## src/rtl/serial_adder_ctrl.sv

```systemverilog
// serial_adder_ctrl: bit-serial WIDTH-bit adder driving one external full adder,
// LSB first, one bit per clock, with registered sum and final carry.
module serial_adder_ctrl #(
  parameter int WIDTH = 8
) (
  input  logic             clk,
  input  logic             rst_n,
  input  logic             start,
  input  logic [WIDTH-1:0] a,
  input  logic [WIDTH-1:0] b,
  input  logic             c_in,
  output logic             busy,
  output logic             done,
  output logic [WIDTH-1:0] sum,
  output logic             c_out,
  output logic             fa_x,
  output logic             fa_y,
  output logic             fa_c_in,
  input  logic             fa_sum,
  input  logic             fa_c_out
);
  localparam int CW = $clog2(WIDTH);

  typedef enum logic [1:0] {IDLE, RUN, DONE} state_t;

  state_t           state_q, state_d;
  logic [WIDTH-1:0] a_sh_q, a_sh_d, b_sh_q, b_sh_d;
  logic [WIDTH-1:0] sum_sh_q, sum_sh_d, sum_q, sum_d;
  logic             carry_q, carry_d, c_out_q, c_out_d;
  logic [CW-1:0]    cnt_q, cnt_d;
  logic             run;

  assign run     = state_q == RUN;
  assign busy    = state_q != IDLE;
  assign done    = state_q == DONE;
  assign sum     = sum_q;
  assign c_out   = c_out_q;
  assign fa_x    = run & a_sh_q[0];
  assign fa_y    = run & b_sh_q[0];
  assign fa_c_in = run & carry_q;

  always_comb begin
    state_d  = state_q;
    a_sh_d   = a_sh_q;
    b_sh_d   = b_sh_q;
    sum_sh_d = sum_sh_q;
    sum_d    = sum_q;
    carry_d  = carry_q;
    c_out_d  = c_out_q;
    cnt_d    = cnt_q;
    if (state_q == IDLE && start) begin
      state_d = RUN;
      a_sh_d  = a;
      b_sh_d  = b;
      carry_d = c_in;
      cnt_d   = '0;
    end else if (run) begin
      sum_sh_d = {fa_sum, sum_sh_q[WIDTH-1:1]};
      carry_d  = fa_c_out;
      a_sh_d   = a_sh_q >> 1;
      b_sh_d   = b_sh_q >> 1;
      cnt_d    = cnt_q + CW'(1);
      // last bit: publish the completed result on the same edge it is captured
      if (cnt_q == CW'(WIDTH - 1)) begin
        state_d = DONE;
        sum_d   = sum_sh_d;
        c_out_d = fa_c_out;
      end
    end else if (state_q == DONE) begin
      state_d = IDLE;
    end
  end

  always_ff @(posedge clk or negedge rst_n) begin
    if (!rst_n) begin
      state_q  <= IDLE;
      a_sh_q   <= '0;
      b_sh_q   <= '0;
      sum_sh_q <= '0;
      sum_q    <= '0;
      carry_q  <= 1'b0;
      c_out_q  <= 1'b0;
      cnt_q    <= '0;
    end else begin
      state_q  <= state_d;
      a_sh_q   <= a_sh_d;
      b_sh_q   <= b_sh_d;
      sum_sh_q <= sum_sh_d;
      sum_q    <= sum_d;
      carry_q  <= carry_d;
      c_out_q  <= c_out_d;
      cnt_q    <= cnt_d;
    end
  end
endmodule

```

## config.mk

```make
export PLATFORM = asap7
export DESIGN_NAME = serial_adder_ctrl
export DESIGN_NICKNAME = d
export VERILOG_FILES = /design/src/rtl/serial_adder_ctrl.sv
export SDC_FILE = /design/constraint.sdc
export NUM_CORES = 1
export LEC_CHECK = 0
export BUFFER_PORTS_ARGS = -buffer_cell BUFx2_ASAP7_75t_R
export CAP_MARGIN = 15
export CORE_MARGIN = 1.2
export CORE_UTILIZATION = 56
export CORNER = BC
export DETAILED_ROUTE_END_ITERATION = 12
export PLACE_DENSITY_LB_ADDON = 0.25
export REMOVE_ABC_BUFFERS = 1
export SLEW_MARGIN = 20
export SYNTH_ARGS = -nofsm -noshare
export SYNTH_HDL_FRONTEND = slang
export SYNTH_SLANG_ARGS = --single-unit
```

## constraint.sdc

```tcl
# times in ps, capacitances in fF
create_clock -name clk -period 180 [get_ports clk]
set_input_delay 45 -clock clk [delete_from_list [all_inputs] [get_ports clk]]
set_output_delay 45 -clock clk [all_outputs]
set_load 1 [all_outputs]
```

=== Word level (Yosys, flattened, before mapping) ===
Index checks and enable logic that the tools add are counted.

* Flip-flop bits (word level): 39

* Add/sub/neg operators: 1
* Equal/unequal tests: 4
* Muxes and demuxes: 12
* Bitwise logic cells: 4
* Reduce and logical (&&, ||, !) cells: 8

{| class="wikitable"
|+ Operator list
! kind !! count
|-
| 8-bit 2-to-1 mux || 4
|-
| 2-bit 2-to-1 mux || 4
|-
| 3-bit 2-to-1 mux || 2
|-
| 2-bit AND reduction || 2
|-
| 2-bit nonzero test || 2
|-
| 3-bit by 1-bit adder with 3-bit output (second input constant) || 1
|-
| 1-bit bitwise AND || 3
|-
| 3-bit == test (second input constant) || 1
|-
| 3-bit by 1-bit != test with 1-bit output (second input constant) || 1
|-
| 3-bit AND reduction || 1
|-
| 3-bit nonzero test || 1
|-
| 2-bit by 1-bit == test with 1-bit output (second input constant) || 1
|-
| 2-bit == test (second input constant) || 1
|-
| 2-bit zero test || 1
|-
| 1-bit 2-to-1 mux || 2
|-
| 1-bit logical AND || 1
|-
| 1-bit inverter || 1
|}

=== Depth between registers and ports, before layout ===
Gate-level depths: netlist (run 1).

* Depth after elaboration: 4
* Mapped depth: 6
* Gate-level depth less buffers: 4

=== Worst setup path after synthesis (run 1) ===
Ideal clock, no wire load.

* Path type: register -> register
* From: reg cnt_q[0]
* To: reg sum_q[0], in the netlist sum[0]
* Setup time: 15.4 ps
* Arrival time: 146.4 ps
* Slack: 18.2 ps
* Cell stages (with the launch flop): 6
* Buffers on the path: 1
* Clock period less this slack: 161.8 ps
* Cells stage by stage: DFFASRHQNx1 > OR3x1 > OR3x1 > BUFx3 > AND2x2 > AOI21x1

* Word-level cells in the longest chain between the ends: 2

{| class="wikitable"
|+ RTL lines
! what !! line !! RTL
|-
| start, declared || 30 || <nowiki>logic [CW-1:0] cnt_q, cnt_d;</nowiki>
|-
| start signal, assigned || 92 || <nowiki>cnt_q <= cnt_d;</nowiki>
|-
| 3-bit == test || 64 || <nowiki>if (cnt_q == CW'(WIDTH - 1)) begin</nowiki>
|-
| 3-bit AND reduction (no source line) || -- ||
|-
| end signal, assigned || 89 || <nowiki>sum_q <= sum_d;</nowiki>
|-
| end, declared || 28 || <nowiki>logic [WIDTH-1:0] sum_sh_q, sum_sh_d, sum_q, sum_d;</nowiki>
|}

Every way passes these cells.
A chain may end at the register's enable or synchronous reset.

=== Final worst setup path (run 1) ===
* From: reg state_q[1]
* To: out fa_c_in

* Word-level cells in the longest chain between the ends: 2

{| class="wikitable"
|+ RTL lines
! what !! line !! RTL
|-
| start, declared || 26 || <nowiki>state_t state_q, state_d;</nowiki>
|-
| start signal, assigned || 85 || <nowiki>state_q <= state_d;</nowiki>
|-
| 2-bit by 1-bit == test with 1-bit output || 33 || <nowiki>assign run = state_q == RUN;</nowiki>
|-
| 1-bit bitwise AND || 40 || <nowiki>assign fa_c_in = run & carry_q;</nowiki>
|-
| end, declared || 18 || <nowiki>output logic fa_c_in,</nowiki>
|}

Every way passes these cells.

==> metrics.yaml, run 1 <==
status:
  status: "finished with violations"
  violations: "setup timing"
cells_and_area:
  multiInputGateArea_um2: 10.6
  area.growth.synth_to_final_pct: 28.5
  instances_no_fill: 312
  drive_above_1_share_pct: 36.3
  final_core_util_pct: 75.0
  fin_nets: 283
  seq_area_um2: 14.4
  fillers: 251
  diodes: 0
  post-route-cell-area_um2: 34.7
drt:
  dr_wl_m3_um: 244
  routed_wirelength_um: 472
  num_vias: 1857
  drc_errors: 0
  viasPerCell: 5.95
  wl_per_cell_um: 1.51
  firstDrtPassIters: 2
  antenna_left: 0
  drt_iter0_drc: 20
  drt-m2-wl_um: 163
  m4_length_um: 47
synth:
  synth_top_area_share_pct: 53.3
  yosysTopAreaCell: "DFFASRHQNx1"
  async_flop_share_pct: 100
  yosys-top-cells-count: "DFFASRHQNx1, AND3x1, INVx1"
  synth_cell_types: 22
  syn_area_um2: 27.0
  synth_cells: 172
  synth.most_common_cell: "DFFASRHQNx1"
  ys_warn_count: 1
  syn_area_per_cell_um2: 0.157
  synth_top_cells_by_area: "DFFASRHQNx1, AOI21x1, AND3x1"
  synth-seq-cells: 38
  seq_area_frac_synth_pct: 53.3
  synthFlopType: "DFFASRHQNx1"
critical_path:
  ff2ff_setup_slack_ps: 5
  path_cells: "BUFx3 > BUFx6f > AND3x1 > BUFx3"
  crit_top_cell: "BUFx3"
  rr_startpoint: "state_q[0]$_DFFE_PN0P_"
  crit_slowest_cell: "DFFASRHQNx1"
  cp.buffers_inverters: 3
  r2r-end: "b_sh_q[3]$_DFFE_PN0P_"
  cp_data_required_time_ps: 135
  critPathKind: "flop to output pin"
  cpLargestDelayFamily: "flip-flops"
  crit_path_max_fanout: 4
  cp_slowest_stage_delay_ps: 46
  cp-end-kind: "output pin"
  r2r_cells: 6
  cp.arrival_ps: 145
  startpoint_type: "flop"
clock_network:
  cts_tree: "done"
  cts.path.max_buffers: 2
  cts-root-buf: "BUFx2"
  holdBufCountCts: 0
  ctsHtreeMaxLevel: 2
  clk_pin_slew_ps: 26
  cts_sinks: 38
  clk_latency_ps: 38
  cts_buffers: 5
floorplan:
  initial_core_util_pct: 58.4
  die-area_um2: 87.4
  dieWidth_um: 9.35
  dieHeight_um: 9.35
  fp-row-count: 25
  io_pins: 36
  core_um2: 46.3
pwr:
  pwr-share-clk_pct: 12.0
  total_power_mw: 1.78
  p_leak_nw: 16.3
  comb_power_share_pct: 50.9
  switching_share_pct: 35.4
  pwr-share-seq_pct: 37.1
  ir_drop_v: 0.00954
  p_int_mw: 1.15
  p_sw_uw: 628
  power_density_mw_per_mm2: 51100
global_routing:
  grt_usage_pct: 7.03
  grt_remaining_overflow: 0
  grt_pass1_vias: 1825
  grt_pass1_wl_um: 792
  grt_max_degree: 39
placement:
  place_hpwl_um: 342
  placed_area_um2: 32.5
  dp.cells: 291
  gp_congestion: 0.526
  place_ws_ps: 0.838
  port_buffers: 35
hold_path:
  hp-start: "b[5]"
  hold_depth: 2
  min_to: "b_sh_q[5]$_DFFE_PN0P_"
  min_path_type: "input port to flop"
sta:
  fin_skew_ps: 3.18
  setup_viol: 5
  finalHoldViolCount: 0
  fmax_ghz: 5.25
  rsz0062_at_grt: "yes"
  fin_crit_ps: 190
  tightest_slew_ps: 126
  tns_ps: -37.3
  slew_headroom_pct: 60.6
  fin_ws_ps: -10.3
  fin_crit_sh_pct: 106
  finalMaxSlewViolations: 0
  fin_hold_ws_ps: 15.6
run:
  drv_cap: 0
[cell families after synthesis]
| kind of cell | share of synthesized area, % |
|---|---|
| other | 0.162 |
| AOI/OAI and AO/OA | 23.7 |
| and+or+nand+nor | 15.3 |
| DFF | 53.3 |
| buffers and inverters | 7.55 |
[layer usage]
layer / part of all wire (%) / track usage [%]
M6: 0 / 0
M4: 10 / 3.12
M7: 0 / 0
M3: 52 / 14.9
M5: 3.6 / 2.23
M2: 35 / 13.9
[cells in the final DEF (no fill, tap or decap), types with 7 or more instances in the layout]
cell,n
AND2x2,9
AND3x1,21
AO21x1,16
AOI211x1,7
AOI21x1,18
BUFx2,39
BUFx3,19
DFFASRHQNx1,38
INVx1,19
TIEHIx1,38
[cell type report]
| cell class | count | area share (%) |
|---|---|---|
| flip-flops and latches | 38 | 41.5 |
| multi-input cells | 100 | 30.6 |
| well taps | 50 | 4.20 |
| inverters | 21 | 2.77 |
| repair buffers | 57 | 13.6 |
| clock buffers | 8 | 2.56 |
| tie cells | 38 | 4.79 |
[registers in the layout (all words and copies together) (netlist names)]
register / flops
c_out: 1
carry_q: 1
cnt_q: 3
a_sh_q: 8
state_q: 2
b_sh_q: 8
sum: 8
sum_sh_q: 7
[power by group through the flow]
stage / registers (mW) / logic (mW) / clock network [mW]
final: 0.658 / 0.903 / 0.214
after global routing: 0.669 / 0.949 / 0.222
after CTS: 0.659 / 0.856 / 0.214
after detailed placement: 0.672 / 0.809 / 0
after global placement: 0.669 / 0.803 / 0
after floorplan: 0.688 / 0.601 / 0
[worst max-delay path by stage]
stage	startpoint	endpoint	slack, ps	cells past startpoint
after floorplan	state_q[1]$_DFFE_PN0P_	c_out$_DFFE_PN0P_	-56	3
after global placement	state_q[1]$_DFFE_PN0P_	sum[7]$_DFFE_PN0P_	3	4
after detailed placement	state_q[1]$_DFFE_PN0P_	sum[7]$_DFFE_PN0P_	0.8	4
after CTS	state_q[1]$_DFFE_PN0P_	fa_c_in	-11	4
after global routing	state_q[1]$_DFFE_PN0P_	fa_c_in	-16	4
final	state_q[1]$_DFFE_PN0P_	fa_c_in	-10	4
[what timing repair did]
item / in CTS / in global routing
setup buffers: 7 / 6
gates resized for setup: 5 / 1
endpoints found under the setup margin: 14 / 15
pin swaps: 0 / 1
Note: power is estimated with default switching activity, not from simulation.
==> run 2: changes to the inputs <==
- CORE_UTILIZATION: 56 -> 60
- clock period: 180 -> 250 ps (I/O delays scaled with it)
==> run 2 against run 1 <==
The flow now finishes without violations. First-iteration DRC count rose by 20%. Clock power down 50%. Register-to-register slack improved by 48 ps. Hold slack gained 17 ps. Global-route usage grew 0.14 points. Non-clock buffer count down 18. Combinational power fell by 39%. Count of clock-buffer cells in the layout decreased by 1. Core utilization rose by 0.15 points. Critical endpoint is now done. Highest routed layer unchanged.
==> metrics.yaml, run 2 (same netlist as run 1, synthesis figures left out) <==
floorplan:
  dieWidth_um: 9.11  # was 9.35 µm
  core_um2: 43.0  # was 46.3 µm²
  io_pins: 36  # unchanged
  dieHeight_um: 9.11  # was 9.35 µm
  fp-row-count: 24  # was 25
  die-area_um2: 83.0  # was 87.4 µm²
  initial_core_util_pct: 62.8  # was 58.4%
sta:
  fin_crit_ps: 228
  setup_viol: 0  # was 5
  tns_ps: 0  # was -37.3 ps
  fin_skew_ps: 2.65  # was 3.18 ps
  finalMaxSlewViolations: 0  # unchanged
  fin_ws_ps: 21.6  # was -10.3 ps
  rsz0062_at_grt: "no"  # was yes
  fin_crit_sh_pct: 91.4
  slew_headroom_pct: 61.8  # was 60.6%
  fmax_ghz: 4.38
  tightest_slew_ps: 122  # was 126 ps
  finalHoldViolCount: 0  # unchanged
drt:
  num_vias: 1824  # was 1857
  drc_errors: 0  # unchanged
  dr_wl_m3_um: 224  # was 244 µm
  viasPerCell: 6.27  # was 5.95
  wl_per_cell_um: 1.52  # was 1.51 µm
  drt_iter0_drc: 24  # was 20
  firstDrtPassIters: 3  # was 2
  drt-m2-wl_um: 150  # was 163 µm
  top_layer: "M5"  # unchanged
  routed_wirelength_um: 443  # was 472 µm
  m4_length_um: 54  # was 47 µm
  antenna_left: 0  # unchanged
clock_network:
  cts_buffers: 5  # unchanged
  cts_sinks: 38  # unchanged
  cts_resized: 0  # was 5
  ctsHtreeMaxLevel: 2  # unchanged
  clk_pin_slew_ps: 24  # was 26 ps
  cts.path.max_buffers: 2  # unchanged
  holdBufCountCts: 0  # unchanged
  cts-root-buf: "BUFx2"  # unchanged
  clk_latency_ps: 39  # was 38 ps
  cts_tree: "done"  # unchanged
  cts_setup_buffers: 0  # was 7
global_routing:
  grt_remaining_overflow: 0  # unchanged
  grt_pass1_wl_um: 739  # was 792 µm
  grt_usage_pct: 7.18  # was 7.03%
  grt_pass1_vias: 1696  # was 1825
  grt_max_degree: 39  # unchanged
critical_path:
  path_cells: "INVx1 > AND2x2 > BUFx2"  # was BUFx3 > BUFx6f > AND3x1 > BUFx3
  crit_path_end: "done"  # was fa_c_in
  worst-path-stages: 3  # was 4
  r2r_cells: 4  # was 6
  cpLargestDelayFamily: "flip-flops"  # unchanged
  cp_slowest_stage_delay_ps: 69  # was 46 ps
  cp-end-kind: "output pin"  # unchanged
  critPathKind: "flop to output pin"  # unchanged
  ff2ff_setup_slack_ps: 54  # was 5 ps
  startpoint_type: "flop"  # unchanged
  crit_path_max_fanout: 8  # was 4
  crit_path_start: "state_q[1]$_DFFE_PN0P_"  # unchanged
  r2r-end: "c_out$_DFFE_PN0P_"  # was b_sh_q[3]$_DFFE_PN0P_
  cp_data_required_time_ps: 188  # was 135 ps
  crit_slowest_cell: "DFFASRHQNx1"  # unchanged
  cp.buffers_inverters: 2  # was 3
  rr_startpoint: "state_q[0]$_DFFE_PN0P_"  # unchanged
  cp.arrival_ps: 166  # was 145 ps
cells_and_area:
  layout_common_cells: "BUFx2, DFFASRHQNx1, TIEHIx1, AND3x1, INVx1"  # was BUFx2, DFFASRHQNx1, TIEHIx1, AND3x1
  drive_above_1_share_pct: 29.6  # was 36.3%
  diodes: 0  # unchanged
  fillers: 217  # was 251
  final_core_util_pct: 75.2  # was 75.0%
  area.growth.synth_to_final_pct: 19.7  # was 28.5%
  fin_nets: 265  # was 283
  layout_commonest_cell: "BUFx2"  # unchanged
run:
  drv_cap: 0  # unchanged
pwr:
  p_int_uw: 715  # was 1.15 mW
  comb_power_share_pct: 48.2  # was 50.9%
  pwr-share-seq_pct: 42.4  # was 37.1%
  power_density_mw_per_mm2: 35300  # was 51100 mW/mm²
  p_sw_uw: 427  # was 628 µW
  switching_share_pct: 37.4  # was 35.4%
  pwr-share-clk_pct: 9.4  # was 12.0%
  ir_drop_v: 0.00579  # was 0.00954 V
  p_leak_nw: 13.9  # was 16.3 nW
placement:
  gp_congestion: 0.506  # was 0.526
  place_ws_ps: 59.2  # was 0.838 ps
  place_hpwl_um: 324  # was 342 µm
  port_buffers: 35  # unchanged
status:
  status: "finished, final reports clean"  # was finished with violations
hold_path:
  min_path_type: "input port to flop"  # unchanged
run 2: worst min-delay path by stage:
stage,slack [ps],to,start,cells past startpoint
final,33,b_sh_q[6]$_DFFE_PN0P_,b[6],3
after global routing,31,b_sh_q[1]$_DFFE_PN0P_,b[1],3
after CTS,33,b_sh_q[1]$_DFFE_PN0P_,b[1],3
after detailed placement,42,cnt_q[2]$_DFFE_PN0P_,cnt_q[2]$_DFFE_PN0P_,1
after global placement,41,sum[0]$_DFFE_PN0P_,sum_sh_q[1]$_DFFE_PN0P_,1
after floorplan,39,cnt_q[2]$_DFFE_PN0P_,cnt_q[2]$_DFFE_PN0P_,1
run 2: layout make-up:
cell class | count | area (µm²) | area share [%]
clock buffers | 7 | 0.510 | 1.58
multi-input cells | 100 | 10.5 | 32.6
well taps | 48 | 1.40 | 4.33
tie cells | 38 | 1.66 | 5.14
flip-flops and latches | 38 | 14.4 | 44.5
repair buffers | 39 | 2.90 | 8.97
inverters | 21 | 0.933 | 2.88
run 2: routing by layer:
| metal | vias up | track usage (%) |
|---|---|---|
| M6 | 0 | 0 |
| M4 | 22 | 3.78 |
| M7 | - | 0 |
| M5 | 0 | 2.50 |
| M2 | 1006 | 14.5 |
| M3 | 113 | 14.4 |
| M1 | 683 | - |
run 2: metrics by stage:
step                power [mW]  std cells  cell area, µm²  hold WS (ps)
floorplan                0.928        197            27.5          39.0
global placement          1.04        284            31.8          41.1
detailed placement        1.04        284            31.8          41.7
CTS                       1.14        291            32.4          33.2
global route              1.18        291            32.4          31.1
finish                    1.14        291            32.4          32.8
run 2: worst reg2reg max path, stage delays in order, from the launching register on:
cell	delay (ps)
DFFASRHQNx1	48
INVx2	28
NAND2x2	42
NOR2x1	45
OA21x2	31
run 2: power by group through the flow:
| stage | Clock [mW] | Combinational, mW | Sequential, mW |
|---|---|---|---|
| final | 0.107 | 0.551 | 0.484 |
| after global placement | 0 | 0.545 | 0.491 |
| after floorplan | 0 | 0.433 | 0.495 |
| after CTS | 0.107 | 0.553 | 0.484 |
| after detailed placement | 0 | 0.551 | 0.493 |
| after global routing | 0.114 | 0.579 | 0.492 |
==> run 3: changes to the inputs <==
- CORE_MARGIN: 1.2 -> 1.5
- PLACE_DENSITY: not set -> 0.91
- PLACE_DENSITY_LB_ADDON: 0.25 -> not set
==> run 3 against run 2 <==
Register-to-register slack lost 8 ps. Largest cell class unchanged. Wire length grew 4.7%. Critical path depth is the same. Combinational power is essentially flat. Via count is essentially flat. Non-clock buffer count grew 1. Sequential power is essentially flat. Maximum frequency shrank 1.9%. Global-route usage shrank 0.86 points. Flip-flop and latch count is the same.
==> metrics.yaml, run 3 (same netlist as run 1, synthesis figures left out) <==
status:
  status: "finished, final reports clean"  # unchanged
global_routing:
  gr-usage-m4_pct: 3.19  # was 3.78%
  grt_pass1_wl_um: 796  # was 739 µm
  grt-busiest-layer: "M2"  # unchanged
  grt_pass1_vias: 1722  # was 1696
  grt_usage_pct: 6.32  # was 7.18%
  grt_max_degree: 39  # unchanged
  grt_remaining_overflow: 0  # unchanged
  use_m3_pct: 12.6  # was 14.4%
  m2_usage_pct: 13.1  # was 14.5%
critical_path:
  r2r-end: "sum[7]$_DFFE_PN0P_"  # was c_out$_DFFE_PN0P_
  cp.buffers_inverters: 2  # unchanged
  cpLargestDelayFamily: "flip-flops"  # unchanged
  r2r_cells: 4  # unchanged
  rr_startpoint: "state_q[0]$_DFFE_PN0P_"  # unchanged
  critPathKind: "flop to output pin"  # unchanged
  crit_path_end: "fa_c_in"  # was done
  startpoint_type: "flop"  # unchanged
  cp.arrival_ps: 170  # was 166 ps
  crit_slowest_cell: "DFFASRHQNx1"  # unchanged
  cp_data_required_time_ps: 188  # about the same
  crit_path_start: "state_q[1]$_DFFE_PN0P_"  # unchanged
  ff2ff_setup_slack_ps: 46  # was 54 ps
  cp_slowest_stage_delay_ps: 70  # was 69 ps
  path_cells: "BUFx3 > AND3x1 > BUFx2"  # was INVx1 > AND2x2 > BUFx2
  cp-end-kind: "output pin"  # unchanged
  worst-path-stages: 3  # unchanged
  crit_path_max_fanout: 8  # unchanged
placement:
  place_hpwl_um: 346  # was 324 µm
  place_ws_ps: 51.2  # was 59.2 ps
  port_buffers: 35  # unchanged
  gp_congestion: 0.493  # was 0.506
sta:
  setup_viol: 0  # unchanged
  fin_crit_ps: 233  # was 228 ps
  tightest_slew_ps: 129  # was 122 ps
  finalHoldViolCount: 0  # unchanged
  tns_ps: 0  # unchanged
  finalMaxSlewViolations: 0  # unchanged
  fin_ws_ps: 17.2  # was 21.6 ps
  rsz0062_at_grt: "no"  # unchanged
  fmax_ghz: 4.29  # was 4.38 GHz
  fin_crit_sh_pct: 93.1  # was 91.4%
  slew_headroom_pct: 59.6  # was 61.8%
  fin_skew_ps: 3.59  # was 2.65 ps
cells_and_area:
  area.growth.synth_to_final_pct: 21.5  # was 19.7%
  fin_nets: 266  # was 265
  layout_common_cells: "BUFx2, DFFASRHQNx1, TIEHIx1, AND3x1, INVx1"  # unchanged
  diodes: 0  # unchanged
  drive_above_1_share_pct: 30.2  # was 29.6%
  layout_commonest_cell: "BUFx2"  # unchanged
floorplan:
  dieWidth_um: 9.71  # was 9.11 µm
  initial_core_util_pct: 62.3  # was 62.8%
  die-area_um2: 94.3  # was 83.0 µm²
  io_pins: 36  # unchanged
  fp-row-count: 24  # unchanged
  dieHeight_um: 9.71  # was 9.11 µm
  core_um2: 43.4  # was 43.0 µm²
pwr:
  p_leak_nw: 14.5  # was 13.9 nW
  total_power_mw: 1.20  # was 1.14 mW
  power_density_mw_per_mm2: 36500  # was 35300 mW/mm²
  ir_drop_v: 0.00730  # was 0.00579 V
clock_network:
  clk_pin_slew_ps: 26  # was 24 ps
  cts-root-buf: "BUFx2"  # unchanged
  cts_buffers: 5  # unchanged
  clk_latency_ps: 39  # about the same
  cts_sinks: 38  # unchanged
  cts_resized: 0  # unchanged
  holdBufCountCts: 0  # unchanged
  cts.path.max_buffers: 2  # unchanged
  cts_tree: "done"  # unchanged
  ctsHtreeMaxLevel: 2  # unchanged
  cts_setup_buffers: 0  # unchanged
drt:
  drt-m2-wl_um: 144  # was 150 µm
  viasPerCell: 6.22  # was 6.27
  routed_wirelength_um: 464  # was 443 µm
  drt_iter0_drc: 75  # was 24
  num_vias: 1823  # was 1824
  dr_wl_m3_um: 233  # was 224 µm
  antenna_left: 0  # unchanged
  wl_per_cell_um: 1.58  # was 1.52 µm
  m4_length_um: 67  # was 54 µm
  drc_errors: 0  # unchanged
  firstDrtPassIters: 2  # was 3
hold_path:
  min_path_type: "input port to flop"  # unchanged
run:
  drv_cap: 0  # unchanged
[run 3: changes by cell type in the layout (fill, tap and decap cells not counted)]
| cell | delta |
|---|---|
| INVx3 | +1 |
| BUFx12 | +2 |
| BUFx3 | +1 |
| BUFx2 | -2 |
[run 3: routing by layer]
metal,part of all wire [%],up-vias
M3,50,136
M1,-,686
M7,0,-
M5,3.9,0
M4,14,19
M6,0,0
M2,31,982
[run 3: how the worst min path moves through the flow]
stage | start | to | cells after the start
2_1_floorplan | cnt_q[2]$_DFFE_PN0P_ | cnt_q[2]$_DFFE_PN0P_ | 1
6_report | a[1] | a_sh_q[1]$_DFFE_PN0P_ | 3
3_3_place_gp | cnt_q[2]$_DFFE_PN0P_ | cnt_q[2]$_DFFE_PN0P_ | 1
4_1_cts | a[1] | a_sh_q[1]$_DFFE_PN0P_ | 3
5_1_grt | a[1] | a_sh_q[1]$_DFFE_PN0P_ | 3
3_5_place_dp | cnt_q[2]$_DFFE_PN0P_ | cnt_q[2]$_DFFE_PN0P_ | 1
[run 3: area by class of cell]
class,instances,area [µm²]
flip-flops and latches,38,14.4
repair buffers,40,2.99
tie cells,38,1.66
multi-input cells,100,10.5
well taps,48,1.40
clock buffers,7,0.831
inverters,21,0.933
fillers,234,10.6
clock inverters,1,0.0729
[run 3: per-stage QoR]
step / util, % / hold WS (ps) / area [µm²] / cells
3_3_place_gp: 73.6 / 40.7 / 31.9 / 285
2_1_floorplan: - / 39.0 / 27.5 / 197
5_1_grt: 75.7 / 29.6 / 32.8 / 293
4_1_cts: 75.7 / 32.0 / 32.8 / 293
3_5_place_dp: 73.6 / 40.7 / 31.9 / 285
6_report: 75.7 / 32.5 / 32.8 / 293
[run 3: worst min-delay path, stage by stage]
cell and delay (ps):
BUFx2 11, NOR2x1 7, AOI21x1 6
[run 3: report_power, final]
group          switching, mW  internal, mW  total, mW
sequential            0.0884         0.398      0.486
clock                 0.0769        0.0832      0.160
combinational          0.271         0.282      0.553
